File: src/rtl/latch_arb_pkg.sv
// Shared definitions for the latch write arbiter: FSM state encoding and
// a constant-evaluable clog2 used to size pointers and counters.
package latch_arb_pkg;

  typedef logic [2:0] state_t;

  localparam state_t ST_IDLE   = 3'd0;
  localparam state_t ST_SETUP  = 3'd1;
  localparam state_t ST_ENABLE = 3'd2;
  localparam state_t ST_HOLD   = 3'd3;
  localparam state_t ST_ACK    = 3'd4;

  function automatic int clog2(input int value);
    int result;
    result = 0;
    while ((1 << result) < value) result++;
    return result;
  endfunction

endpackage

File: src/rtl/rr_priority_pick.sv
// Combinational round-robin pick: first set request at or above ptr,
// wrapping past the top requester back to requester 0.
module rr_priority_pick
  import latch_arb_pkg::*;
#(
  parameter int N_REQ = 4,
  parameter int PTR_W = clog2(N_REQ)
) (
  input  logic [N_REQ-1:0] req,
  input  logic [PTR_W-1:0] ptr,
  output logic [PTR_W-1:0] winner,
  output logic             valid
);

  logic [PTR_W-1:0] idx;

  always_comb begin
    winner = '0;
    valid  = 1'b0;
    idx    = '0;
    for (int i = 0; i < N_REQ; i++) begin
      idx = PTR_W'((int'(ptr) + i) % N_REQ);
      if (!valid && req[idx]) begin
        valid  = 1'b1;
        winner = idx;
      end
    end
  end

endmodule

File: src/rtl/latch_write_arbiter.sv
// Round-robin arbiter sharing one level-sensitive latch bank; sequences
// setup / enable / hold timing on registered D and enable lines.
module latch_write_arbiter
  import latch_arb_pkg::*;
#(
  parameter int N_REQ     = 4,
  parameter int WIDTH     = 8,
  parameter int SETUP_CYC = 1,
  parameter int EN_CYC    = 2,
  parameter int HOLD_CYC  = 1
) (
  input  logic                   Clk,
  input  logic                   Reset,
  input  logic [N_REQ-1:0]       Req,
  input  logic [N_REQ*WIDTH-1:0] Data,
  output logic [N_REQ-1:0]       Grant,
  output logic [N_REQ-1:0]       Ack,
  output logic [WIDTH-1:0]       Latch_D,
  output logic                   Latch_En,
  output logic                   Busy
);

  localparam int PTR_W   = clog2(N_REQ);
  localparam int MAX_SE  = (SETUP_CYC > EN_CYC) ? SETUP_CYC : EN_CYC;
  localparam int MAX_CYC = (MAX_SE > HOLD_CYC) ? MAX_SE : HOLD_CYC;
  localparam int CNT_W   = clog2(MAX_CYC + 1);

  localparam logic [CNT_W-1:0] SETUP_LAST = CNT_W'(SETUP_CYC - 1);
  localparam logic [CNT_W-1:0] EN_LAST    = CNT_W'(EN_CYC - 1);
  localparam logic [CNT_W-1:0] HOLD_LAST  = CNT_W'(HOLD_CYC - 1);

  if (N_REQ < 2 || N_REQ > 8 || WIDTH < 1 ||
      SETUP_CYC < 1 || EN_CYC < 1 || HOLD_CYC < 1) begin : g_bad_params
    $error("latch_write_arbiter: parameter out of range");
  end

  state_t           state;
  logic [PTR_W-1:0] ptr;
  logic [PTR_W-1:0] owner;
  logic [PTR_W-1:0] ptr_after_ack;
  logic [PTR_W-1:0] pick_ptr;
  logic [PTR_W-1:0] pick_winner;
  logic             pick_valid;
  logic             start_write;
  logic [CNT_W-1:0] cnt;

  // The ACK exit edge also acts as the IDLE decision, so a pending request
  // chains straight into SETUP and back-to-back writes keep their cadence.
  assign ptr_after_ack = (owner == PTR_W'(N_REQ - 1)) ? '0 : owner + PTR_W'(1);
  assign pick_ptr      = (state == ST_ACK) ? ptr_after_ack : ptr;
  assign start_write   = pick_valid && (state == ST_IDLE || state == ST_ACK);

  rr_priority_pick #(
    .N_REQ (N_REQ),
    .PTR_W (PTR_W)
  ) u_pick (
    .req    (Req),
    .ptr    (pick_ptr),
    .winner (pick_winner),
    .valid  (pick_valid)
  );

  always_ff @(posedge Clk or posedge Reset) begin
    if (Reset) begin
      state    <= ST_IDLE;
      ptr      <= '0;
      owner    <= '0;
      cnt      <= '0;
      Grant    <= '0;
      Ack      <= '0;
      Latch_D  <= '0;
      Latch_En <= 1'b0;
      Busy     <= 1'b0;
    end else begin
      case (state)
        ST_IDLE: cnt <= '0;
        ST_SETUP: begin
          if (cnt == SETUP_LAST) begin
            state    <= ST_ENABLE;
            cnt      <= '0;
            Latch_En <= 1'b1;
          end else begin
            cnt <= cnt + CNT_W'(1);
          end
        end
        ST_ENABLE: begin
          if (cnt == EN_LAST) begin
            state    <= ST_HOLD;
            cnt      <= '0;
            Latch_En <= 1'b0;
          end else begin
            cnt <= cnt + CNT_W'(1);
          end
        end
        ST_HOLD: begin
          if (cnt == HOLD_LAST) begin
            state <= ST_ACK;
            cnt   <= '0;
            Ack   <= Grant;
          end else begin
            cnt <= cnt + CNT_W'(1);
          end
        end
        ST_ACK: begin
          state <= ST_IDLE;
          cnt   <= '0;
          Ack   <= '0;
          Grant <= '0;
          Busy  <= 1'b0;
          ptr   <= ptr_after_ack;
        end
        default: begin
          state    <= ST_IDLE;
          cnt      <= '0;
          Ack      <= '0;
          Grant    <= '0;
          Busy     <= 1'b0;
          Latch_En <= 1'b0;
        end
      endcase

      // Data is captured exactly once, at the edge the winner is chosen.
      if (start_write) begin
        state   <= ST_SETUP;
        cnt     <= '0;
        owner   <= pick_winner;
        Grant   <= N_REQ'(1) << pick_winner;
        Latch_D <= Data[int'(pick_winner)*WIDTH +: WIDTH];
        Busy    <= 1'b1;
      end
    end
  end

endmodule
File: config.mk
export PLATFORM = ihp-sg13g2
export DESIGN_NAME = latch_write_arbiter
export DESIGN_NICKNAME = d
export VERILOG_FILES = /design/src/rtl/latch_arb_pkg.sv /design/src/rtl/rr_priority_pick.sv /design/src/rtl/latch_write_arbiter.sv
export SDC_FILE = /design/constraint.sdc
export NUM_CORES = 1
export LEC_CHECK = 0
export BUFFER_PORTS_ARGS = -buffer_cell sg13g2_buf_2
export CORE_MARGIN = 20
export CORE_UTILIZATION = 52
export DETAILED_ROUTE_END_ITERATION = 10
export PLACE_DENSITY = 0.88
export REMOVE_ABC_BUFFERS = 1
export SYNTH_ARGS = -nofsm -noshare
export SYNTH_HDL_FRONTEND = slang
export SYNTH_SLANG_ARGS = --single-unit
export TNS_END_PERCENT = 5
File: constraint.sdc
create_clock -name Clk -period 3.3 [get_ports Clk]
set_clock_uncertainty 0.15 [all_clocks]
set_input_delay 0.33 -clock Clk [delete_from_list [all_inputs] [get_ports Clk]]
set_output_delay 0.33 -clock Clk [all_outputs]
set_load 0.01 [all_outputs]
### After elaboration in Yosys (flattened, before gate mapping)

Index checks and enable logic that the tools add are counted.

* register bits: 27
* input port bits: 38
* output and inout port bits: 18
* word-level logic and storage cells: 89

* $add $sub $neg: 5
* order comparisons: 4
* equality and inequality tests: 14
* shifts and indexed selects: 2
* muxes and demuxes: 36
* bitwise logic cells: 2
* reduce and logical (&&, ||, !) cells: 17

Operators by type and width (count)
* $shiftx 32x6->8: 1
* $mux 2: 9
* $lt 2x3->1 const B: 4
* $mux 1: 12
* $mux 3: 4
* $mux 4: 3
* $pmux 3 s4: 1
* $ne 3x3->1 const B: 3
* $bmux 1 s2: 4
* $ne 2x2->1 const B: 4
* $pmux 4 s2: 1
* $add 2x1->2 const B: 3
* $eq 3x2->1 const B: 2
* $reduce_or 3->1: 2
* $add 2x2->2 const B: 2
* $logic_and 1x1->1: 4
* $pmux 2 s2: 1
* $reduce_and 4->1: 1
* $reduce_or 4->1: 1
* $shl 1x2->4 const A: 1
* $eq 3x1->1 const B: 1
* $eq 3x3->1 const B: 1
* $logic_not 1->1: 3
* $logic_not 3->1: 1
* other kinds (10): 11

### Depth between registers and ports, before layout

Gate-level depths: netlist (run 1).

* depth after elaboration: 18
* mapped depth: 9

### Hierarchy

Synthesis (run 1) repeated with hierarchy kept, for this count alone.

* cell total of the unflattened synthesis: 126
* area, all modules: 2638.0 µm²

Modules (own cells, without submodules)
* latch_write_arbiter: times used 1, cells an instance 112, area an instance 2501.9 µm², seq. area each 1322.7 µm²
* rr_priority_pick: times used 1, cells an instance 14, area an instance 136.1 µm², seq. area each 0.0 µm²

### Worst setup path before layout (run 1)

No wires, ideal clock.

* path type: flip-flop to flip-flop
* start point: register state[0]
* end point: register Latch_D[0]
* library setup time: 0.126 ns
* data arrival time: 1.343 ns
* required time: 3.024 ns
* setup slack: 1.681 ns
* stages on the path, launching flop included: 10
* path buffers: 2
* clock period less this slack: 1.619 ns
* cell sequence: dfrbpq_1 buf_8 nor2_2 and2_2 mux2_2 a221oi_1 buf_4 mux2_1 a22oi_1 nand3_1

* longest elaborated chain between the ends: 15

Ends and longest elaborated chain
* start, declared: RTL line latch_write_arbiter.sv:37 `state_t state;`
* start signal, assigned: RTL line latch_write_arbiter.sv:65 `state <= ST_IDLE;`
* start signal, assigned: RTL line latch_write_arbiter.sv:79 `state <= ST_ENABLE;`
* start signal, assigned: RTL line latch_write_arbiter.sv:88 `state <= ST_HOLD;`
* $eq 3x3->1 (*): RTL line latch_write_arbiter.sv:50 `assign pick_ptr = (state == ST_ACK) ? ptr_after_ack : ptr;`
* $mux 2 (*)
* net pick_ptr[1]: RTL line latch_write_arbiter.sv:41 `logic [PTR_W-1:0] pick_ptr;`
* branches (longest 13 deep; another with $add 2x1->2)
* end signal, assigned: RTL line latch_write_arbiter.sv:128 `Latch_D <= Data[int'(pick_winner)*WIDTH +: WIDTH];`
* end, declared: RTL line latch_write_arbiter.sv:18 `output logic [WIDTH-1:0] Latch_D,`

Mark *: on every way through the listed nets, which the timed path passes. The select of a mux whose other input is x is not followed.
A chain may end at the register's enable or synchronous reset.

### Worst setup path in the final report (run 1)

* start point: register state[0]
* end point: register Latch_D[7]

Same word-level chain as after synthesis.

==> results_dict.tcl, run 1 <==
set metrics [dict create \
    status "finished clean" \
    worstPathMaxFanout 8 \
    cts-root-buf "buf_4" \
    cpMaxStageDelayCell "a221oi_1" \
    gr-usage-all-layers_pct 6.547 \
    critPathMaxStageDelay_ns 0.36 \
    antennaDiodeCount 0 \
    clock_latency_ns 0.19 \
    tap_cells 0 \
    vias 1392 \
    drive_gt1_share_pct 30.17 \
    seq_area_frac_synth_pct 48.19 \
    grt_max_degree 9 \
    antenna_found_initial 0 \
    end_kind "flip-flop" \
    ctsHoldBuffers 0 \
    tritoncts "built" \
    io_pins 56 \
    criticalPathCategory "reg2reg" \
    post-dp-hpwl_mm 4.766 \
    final_cells 232 \
    power_density_mw_per_mm2 404.9 \
    min_period_ns 2.066 \
    p_clk_share_pct 9.2 \
    dp_cells 226 \
    totalWireLength_mm 5.798 \
    synth-compound-area-share_pct 13.47 \
    p_comb_share_pct 37.8 \
    critPathLaunchType "flip-flop" \
    final_antenna_net_count 0 \
    cts.clk_slew.worst_paths_ns 0.05 \
    yosys_warnings 1 \
    synth_mux_area_share_pct 7.999 \
    die_h_um 112.7 \
    syn_avg_cell_area_um2 16.44 \
    grt_pass1_vias 1379 \
    rsz0062_at_grt "no" \
    holdWs_ns 0.1633 \
    drv_fanout 0 \
    required_ns 3.23 \
    grt-ovfl-total 0 \
    post-cts-setup-buffers 0 \
    post-route-period-util_pct 62.61 \
    grt_pass1_wl_mm 8.971 \
    synthesis.area_mm2 0.002745 \
    cap_violations 0 \
    p_sw_mw 0.4028 \
    hold_class "reg2reg" \
    ys.flop_type "dfrbpq_1" \
    yosys.area_share.simple_pct 23.86 \
    synthCells 167 \
    core.rowCount 18 \
    r2r_slack_ns 1.23 \
    dieArea_mm2 0.01269 \
    synth_comb_area_leader "simple AND/OR/NAND/NOR gates" \
    p_int_mw 0.9355 \
    dieWidth_um 112.7 \
    synth-xor-area-share_pct 0.5288 \
    hold_violations 0 \
    switching_share_pct 30.10 \
    yosysUniqueCellTypes 30 \
    cts.htree.levels 2 \
    clockBufferDepth 2 \
    wl_per_cell_um 24.99 \
    max_clock_freq_mhz 484.0 \
    arrival_ns 1.99 \
    nNetsFinal 271 \
    drt_iter0_drc 47 \
    core_mm2 0.004932 \
    setup_tns_ns 0 \
    viasPerCell 6.000 \
    route.detailed.drc 0 \
    path_cells "nor2_2 > and2_2 > mux2_2 > a221oi_1 > buf_1 > mux2_1 > a22oi_1 > nand3_1" \
    cts_buffers 5 \
    gp_congestion 0.6096 \
    setup_violations 0 \
    dr.pass1.iters 4 \
    cts_sinks 27 \
    maxSlewHeadroom_pct 83.60 \
    seqPwrFrac_pct 53.1 \
    cts_resized 0 \
    port_buffers 55 \
    initial_utilization_pct 55.67 \
    ys_ff_latch 27 \
    vdd_drop_max_v 0.003115 \
    areaGrowthSynthToFinish_pct 20.42 \
    leakage_nw 119.5 \
    tightest_slew_ns 0.4113 \
    report.final.slew_viol_count 0 \
]
-- final timing paths --
check,start,to,cells after the start
worst max-delay path,state[0],Latch_D[7],8
worst min-delay path,Ack[2],Ack[2],2
worst max register to register,state[0],Latch_D[7],8
worst min register to register,Ack[2],Ack[2],2
max in group asynchronous,Reset,Latch_D[4],4
min in group asynchronous,Reset,Latch_En,2
-- layer usage --
| metal | vias to the layer above | GRT usage (%) | wire [um] |
|---|---|---|---|
| Metal4 | 0 | 0.1928 | 230 |
| Metal5 | - | 0 | 0 |
| Metal2 | 615 | 16.31 | 2876 |
| Metal3 | 41 | 10.46 | 2691 |
| Metal1 | 736 | - | - |
-- cells in the final DEF (no fill, tap or decap) --
cell type / netlist / layout
nor3_2: 3 / 3
and3_2: 1 / 1
inv_1: 11 / 12
a221oi_1: 3 / 3
a21oi_2: 1 / 1
nand2_1: 10 / 10
buf_4: 4 / 5
nand2_2: 1 / 1
nor2b_1: 7 / 7
and2_2: 1 / 1
nand2b_1: 8 / 8
inv_2: 1 / 1
nand3_1: 17 / 17
a21oi_1: 8 / 8
a21o_1: 3 / 3
dfrbpq_1: 27 / 27
or2_1: 2 / 2
buf_2: 0 / 55
nor3_1: 2 / 2
nor2_1: 16 / 16
nor2_2: 1 / 1
buf_1: 2 / 11
and3_1: 2 / 2
xor2_1: 1 / 1
mux2_2: 1 / 1
a22oi_1: 11 / 11
mux2_1: 11 / 11
and2_1: 1 / 1
nor4_1: 1 / 1
o21ai_1: 9 / 9
-- cells by family after synthesis --
family	count (synthesis)
simple gates	73
compound gates	35
flops	27
buf+inv	19
mux	12
xor+xnor	1
-- Yosys cell counts (2+ instances only) --
cell       n  area [um2]
o21ai_1    9       81.65
buf_1      2       14.52
nand2_1   10       72.58
buf_4      4       58.06
nand3_1   17       154.2
a22oi_1   11       119.3
nor3_2     3       48.99
a21o_1     3       38.10
and3_1     2       25.40
a221oi_1   3       43.55
nor2b_1    7       63.50
inv_1     11       59.88
nor3_1     2       18.14
nor2_1    16       116.1
nand2b_1   8       72.58
mux2_1    11       199.6
dfrbpq_1  27        1323
or2_1      2       18.14
a21oi_1    8       72.58
-- per-stage QoR --
step	area, um2	total power [mW]	setup WS (ns)	utilization [%]
CTS	3306	1.345	1.252	67.03
floorplan	2649	1.047	1.006	-
finish	3306	1.338	1.234	67.03
global route	3306	1.420	1.116	67.03
global placement	3228	1.200	1.344	65.45
detailed placement	3228	1.223	1.271	65.45
-- worst max-delay path, delay by kind of cell, from the launching register on --
kind / cells / cell delay (ns)
muxes: 2 / 0.40
AOI/OAI and AO/OA: 2 / 0.44
DFF: 1 / 0.25
and+or+nand+nor: 3 / 0.43
buffers and inverters: 1 / 0.28
-- sequential cells by signal (all words and copies together) (netlist names) --
name,flops
Grant,4
state,3
cnt,2
Ack,4
Busy,1
owner,2
Latch_D,8
Latch_En,1
ptr,2
-- final cells by class --
class,count,area [um2]
clock buffer,5,72.58
clock inverter,1,5.443
fill,260,1626
inverter,12,67.13
multi-input combinational,121,1259
sequential,27,1323
timing repair buffer,66,578.8
-- power groups by stage --
stage	combinational [mW]	sequential (mW)	clock, mW
2_1_floorplan	0.329	0.718	0
3_3_place_gp	0.489	0.711	0
3_5_place_dp	0.506	0.716	0
4_1_cts	0.508	0.710	0.127
5_1_grt	0.560	0.721	0.138
6_report	0.505	0.710	0.123
Power figures use the tool's default switching activity.
==> run 2, diff against run 1 <==
Settings changed: ABC_AREA set to 1, CORE_ASPECT_RATIO set to 1.5, CORE_UTILIZATION 52 to 48, PLACE_DENSITY 0.88 to 0.84.
Clock period 3.3 ns to 1.9 ns, I/O delays scaled along.
==> run 2 against run 1 <==
Die area is 15% higher. Highest routed layer unchanged. Flip-flop and latch count unchanged. Global-route usage about the same. Utilization is 1.7 points lower. Register-to-register slack worse by 1.2 ns. Final cell count up 42%.
==> results_dict.tcl, run 2 <==
set metrics [dict create \
    worstPathMaxFanout 6 \
    cts_sinks 27 \
    antenna_found_initial 0 \
    ctsHoldBuffers 0 \
    drv_fanout 0 \
    crit_family "simple AND/OR/NAND/NOR gates" \
    ys_top_cells_by_area "dfrbpq_1, nand2_1, nand3_1, nor2_1, nand2_2" \
    r2r-end "Latch_D[3]" \
    crit_buf_inv 3 \
    hold_violations 0 \
    dieArea_mm2 0.01465 \
    synthCells 241 \
    crit_start "state[1]" \
    ys_ff_latch 27 \
    setup_violations 0 \
    final_common_cell "buf_2" \
    nNetsFinal 369 \
    ys.flop_type "dfrbpq_1" \
    clock_latency_ns 0.20 \
    tritoncts "built" \
    drt_iter0_drc 124 \
    required_ns 1.82 \
    areaGrowthSynthToFinish_pct 29.58 \
    rr_startpoint "state[1]" \
    yosysUniqueCellTypes 23 \
    gp_congestion 0.5243 \
    path_common_cell "nand2_2" \
    min-delay-start "Data[12]" \
    largest_register_ffs 8 \
    max_clock_freq_mhz 539.7 \
    cts.htree.levels 2 \
    wl_per_cell_um 22.24 \
    seq_area_frac_synth_pct 42.53 \
    cts.clk_slew.worst_paths_ns 0.05 \
    r2r_slack_ns 0.05 \
    cts_buffers 5 \
    vias 1896 \
    cap_violations 0 \
    reg2regPathDepth 15 \
    rsz0062_at_grt "yes" \
    wl_metal2_mm 4.366 \
    wl_metal3_mm 2.683 \
    report.final.slew_viol_count 0 \
    maxSlewHeadroom_pct 89.38 \
    dieWidth_um 105.7 \
    min_to "Latch_D[4]" \
    grt-ovfl-total 0 \
    core.rowCount 25 \
    port_buffers 55 \
    synthTopCellsByCount "nand2_1, nand3_1, nor2_1" \
    io_pins 56 \
    arrival_ns 1.78 \
    drive_gt1_share_pct 33.94 \
    grt_pass1_vias 1768 \
    totalWireLength_mm 7.338 \
    grt_max_degree 9 \
    post-dp-hpwl_mm 5.656 \
    min_period_ns 1.853 \
    final_cell_mix "buf_2, nand2_1, nand3_1, nor2_1" \
    syn_avg_cell_area_um2 12.90 \
    cts-root-buf "buf_4" \
    route.detailed.drc 0 \
    end_kind "flip-flop" \
    hold_class "in2reg" \
    tightest_slew_ns 0.2664 \
    criticalPathCategory "reg2reg" \
    synth_most_common_cell "nand2_1" \
    reg.largest.list "Latch_D (8), Ack (4), Grant (4)" \
    critPathLaunchType "flip-flop" \
    synth_top_area_share_pct 42.53 \
    tap_cells 0 \
    die_h_um 138.6 \
    post-route-period-util_pct 97.51 \
    initial_utilization_pct 50.41 \
    synthesis.area_mm2 0.003110 \
    status "finished clean" \
    viasPerCell 5.745 \
    critPathMaxStageDelay_ns 0.19 \
    yosys_warnings 1 \
    metal4_length_um 288 \
    path_depth 15 \
    largest-register "Latch_D" \
    regArea_mm2 0.001326 \
    gr-usage-all-layers_pct 6.593 \
    antennaDiodeCount 0 \
    cpMaxStageDelayCell "dfrbpq_2" \
    grt_pass1_wl_mm 10.69 \
    whs_path_depth 5 \
    holdWs_ns 0.1198 \
    multiInputGateArea_mm2 0.001711 \
    n_fill_cell 336 \
    final_antenna_net_count 0 \
    core_mm2 0.006169 \
    clockBufferDepth 2 \
    yosys.area.top_type "dfrbpq_1" \
    path_cells "nor2_2 > buf_1 > nand3_1 > nand2_2 > nand2_2 > nand2_2 > nand2_2 > buf_1 > nor4_2 > nor3_2 > buf_2 > nor2_2 > a21oi_1 > nor2b_1 > nor2_1" \
    dr.pass1.iters 4 \
]
[run 2: tightest hold or removal path, stage by stage]
cell and delay, ns:
buf_2 0.05, nand2_1 0.04, nand3_1 0.04, nor2b_1 0.04, nor2_1 0.05
[run 2: cell type report]
type	count	share of cell area, %
multi-input cells	188	42.46
repair buffers	88	19.81
clock buffers	5	1.801
flip-flops and latches	27	32.91
clock inverters	1	0.1351
inverters	21	2.882
[run 2: kinds of logic (layout without fill, tap and decap cells)]
family          after synthesis  in the layout  share of synthesized area [%]
simple gates                162            162                          43.99
buf+inv                      26            115                          5.251
compound gates               24             24                          7.293
flops                        27             27                          42.53
xor+xnor                      2              2                         0.9335
[run 2: how the worst max path moves through the flow]
stage	end	slack, ns
finish	Latch_D[3]	0.05
global placement	Latch_D[7]	0.05
CTS	Latch_D[7]	0.001
detailed placement	Latch_D[4]	0.004
floorplan	Ack[0]	0.07
global route	Latch_D[3]	-0.10
[run 2: what timing repair did]
| item | CTS | global route |
|---|---|---|
| setup buffers | 3 | 11 |
| endpoints found under the setup margin | 2 | 17 |
| hold endpoints to repair | 0 | 0 |
| gates resized for setup | 0 | 29 |
| pin swaps | 1 | 10 |
[run 2: metrics by stage]
step / util [%] / instance area [um2] / std cells / setup WS [ns] / TNS (ns)
2_1_floorplan: - / 3061 / 236 / 0.06759 / 0
3_3_place_gp: 60.47 / 3730 / 310 / 0.05402 / 0
3_5_place_dp: 60.47 / 3730 / 310 / 0.003598 / 0
4_1_cts: 62.12 / 3832 / 319 / 0.001307 / 0
5_1_grt: 65.32 / 4030 / 330 / -0.1016 / -0.6599
6_report: 65.32 / 4030 / 330 / 0.04724 / 0
[run 2: metal layers]
layer / vias to the layer above / track usage [%] / share of wire (%)
Metal1: 982 / - / -
Metal2: 845 / 18.26 / 59
Metal3: 69 / 9.135 / 37
Metal4: 0 / 0 / 3.9
Metal5: - / 0 / 0
Power of run 2 is not shown: default switching activity piles up to over one toggle a cycle in this logic, so the estimate is an artifact.
==> run 3, diff against run 2 <==
Settings changed: RECOVER_POWER set to 25.
==> run 3 against run 2 <==
Global-route usage unchanged. Largest cell class unchanged. Maximum frequency decreased by 0.27%. Utilization decreased by 0.059 points. Sequential share of layout area about the same. Die area unchanged. Critical path type unchanged. Worst setup slack got worse by 0.0050 ns. Flip-flop and latch count unchanged. Clock-buffer cell count unchanged.
==> results_dict.tcl, run 3 (synthesis gave the netlist of run 2 again) <==
set metrics [dict create \
    status "finished clean" \
    report.final.slew_viol_count 0 \
    tap_cells 0 \
    initial_utilization_pct 50.41 \
    post-route-period-util_pct 97.78 \
    viasPerCell 5.730 \
    pre_cts_ws_ns 0.003598 \
    grt_pass1_wl_mm 10.69 \
    gp_congestion 0.5243 \
    clockBufferDepth 2 \
    largest_register_ffs 8 \
    cts.clk_slew.worst_paths_ns 0.05 \
    multiInputGateArea_mm2 0.001711 \
    gr-usage-all-layers_pct 6.593 \
    drv_fanout 0 \
    hold_violations 0 \
    grt_pass1_vias 1768 \
    core_mm2 0.006169 \
    drt_iter0_drc 126 \
    end_kind "flip-flop" \
    final_util_pct 65.26 \
    antennaDiodeCount 0 \
    final_common_cell "buf_2" \
    dieArea_mm2 0.01465 \
    reg.largest.list "Latch_D (8), Ack (4), Grant (4)" \
    antenna_found_initial 0 \
    regArea_mm2 0.001326 \
    dieWidth_um 105.7 \
    path_cells "nor2_2 > buf_1 > nand3_1 > nand2_2 > nand2_2 > nand2_2 > nand2_2 > buf_1 > nor4_2 > nor3_2 > buf_2 > nor2_2 > a21oi_1 > nor2b_1 > nor2_1" \
    cap_violations 0 \
    maxSlewHeadroom_pct 88.89 \
    final_cell_mix "buf_2, nand2_1, nand3_1, nor2_1" \
    nNetsFinal 369 \
    io_pins 56 \
    post-dp-hpwl_mm 5.656 \
    critPathLaunchType "flip-flop" \
    min_period_ns 1.858 \
    rsz0062_at_grt "yes" \
    criticalPathCategory "reg2reg" \
    tightest_slew_ns 0.2786 \
    wl_per_cell_um 22.29 \
    grt_max_degree 9 \
    fin_ws_ns 0.04225 \
    totalWireLength_mm 7.355 \
    cts_sinks 27 \
    vias 1891 \
    ctsHoldBuffers 0 \
    arrival_ns 1.78 \
    setup_violations 0 \
    areaGrowthSynthToFinish_pct 29.46 \
    core.rowCount 25 \
    grt-ovfl-total 0 \
    path_common_cell "nand2_2" \
    n_fill_cell 335 \
    route.detailed.drc 0 \
    critPathMaxStageDelay_ns 0.19 \
    dr.pass1.iters 4 \
    cts.htree.levels 2 \
    largest-register "Latch_D" \
    die_h_um 138.6 \
    clock_latency_ns 0.20 \
    port_buffers 55 \
    drive_gt1_share_pct 33.33 \
    required_ns 1.82 \
    cts_buffers 5 \
    final_antenna_net_count 0 \
    cts-root-buf "buf_4" \
    tritoncts "built" \
    hold_class "reg2reg" \
    cpMaxStageDelayCell "dfrbpq_1" \
    worstPathMaxFanout 6 \
    max_clock_freq_mhz 538.3 \
]
[run 3: cell count changes in the layout (fill, tap and decap cells not counted)]
cell / previous run / this run
buf_2: 62 / 60
buf_1: 22 / 24
[run 3: per-layer routing]
| layer | vias to the layer above | routed length [um] | GRT usage [%] |
|---|---|---|---|
| Metal3 | 62 | 2703 | 9.135 |
| Metal1 | 983 | - | - |
| Metal5 | - | 0 | 0 |
| Metal2 | 846 | 4382 | 18.26 |
| Metal4 | 0 | 268 | 0 |
[run 3: area by class of cell]
class | instances | share of cell area, %
clock buffers | 5 | 1.803
multi-input cells | 188 | 42.50
clock inverters | 1 | 0.1352
inverters | 21 | 2.884
repair buffers | 88 | 19.74
flip-flops and latches | 27 | 32.94
[run 3: final timing paths]
path	from	endpoint	slack, ns	cells after the start
setup / recovery	state[0]	Latch_D[3]	0.04	15
hold / removal	cnt[0]	cnt[0]	0.12	1
setup reg to reg	state[0]	Latch_D[3]	0.04	15
hold reg to reg	cnt[0]	cnt[0]	0.12	1
max in group asynchronous	Reset	Latch_D[5]	0.99	4
min in group asynchronous	Reset	cnt[0]	0.16	2
[run 3: critical path, delay by kind of cell (launching register included)]
| kind | cells | cell delay (ns) |
|---|---|---|
| compound gates | 1 | 0.09 |
| buf+inv | 3 | 0.31 |
| flops | 1 | 0.19 |
| simple gates | 11 | 0.96 |
[run 3: repair_timing]
item	CTS	global route
pin swaps	1	10
setup endpoints to repair	2	17
setup buffers	3	11
gates resized for setup	0	29
cloned	0	0
[run 3: per-stage QoR]
| stage | instances | instance area [um2] | setup TNS [ns] | hold slack, ns |
|---|---|---|---|---|
| 2_1_floorplan | 236 | 3061 | 0 | 0.09594 |
| 3_3_place_gp | 310 | 3730 | 0 | 0.1056 |
| 3_5_place_dp | 310 | 3730 | 0 | 0.1112 |
| 4_1_cts | 319 | 3832 | 0 | 0.1163 |
| 5_1_grt | 330 | 4026 | -0.6599 | 0.1250 |
| 6_report | 330 | 4026 | 0 | 0.1206 |
Power of run 3 is left out for the same reason.
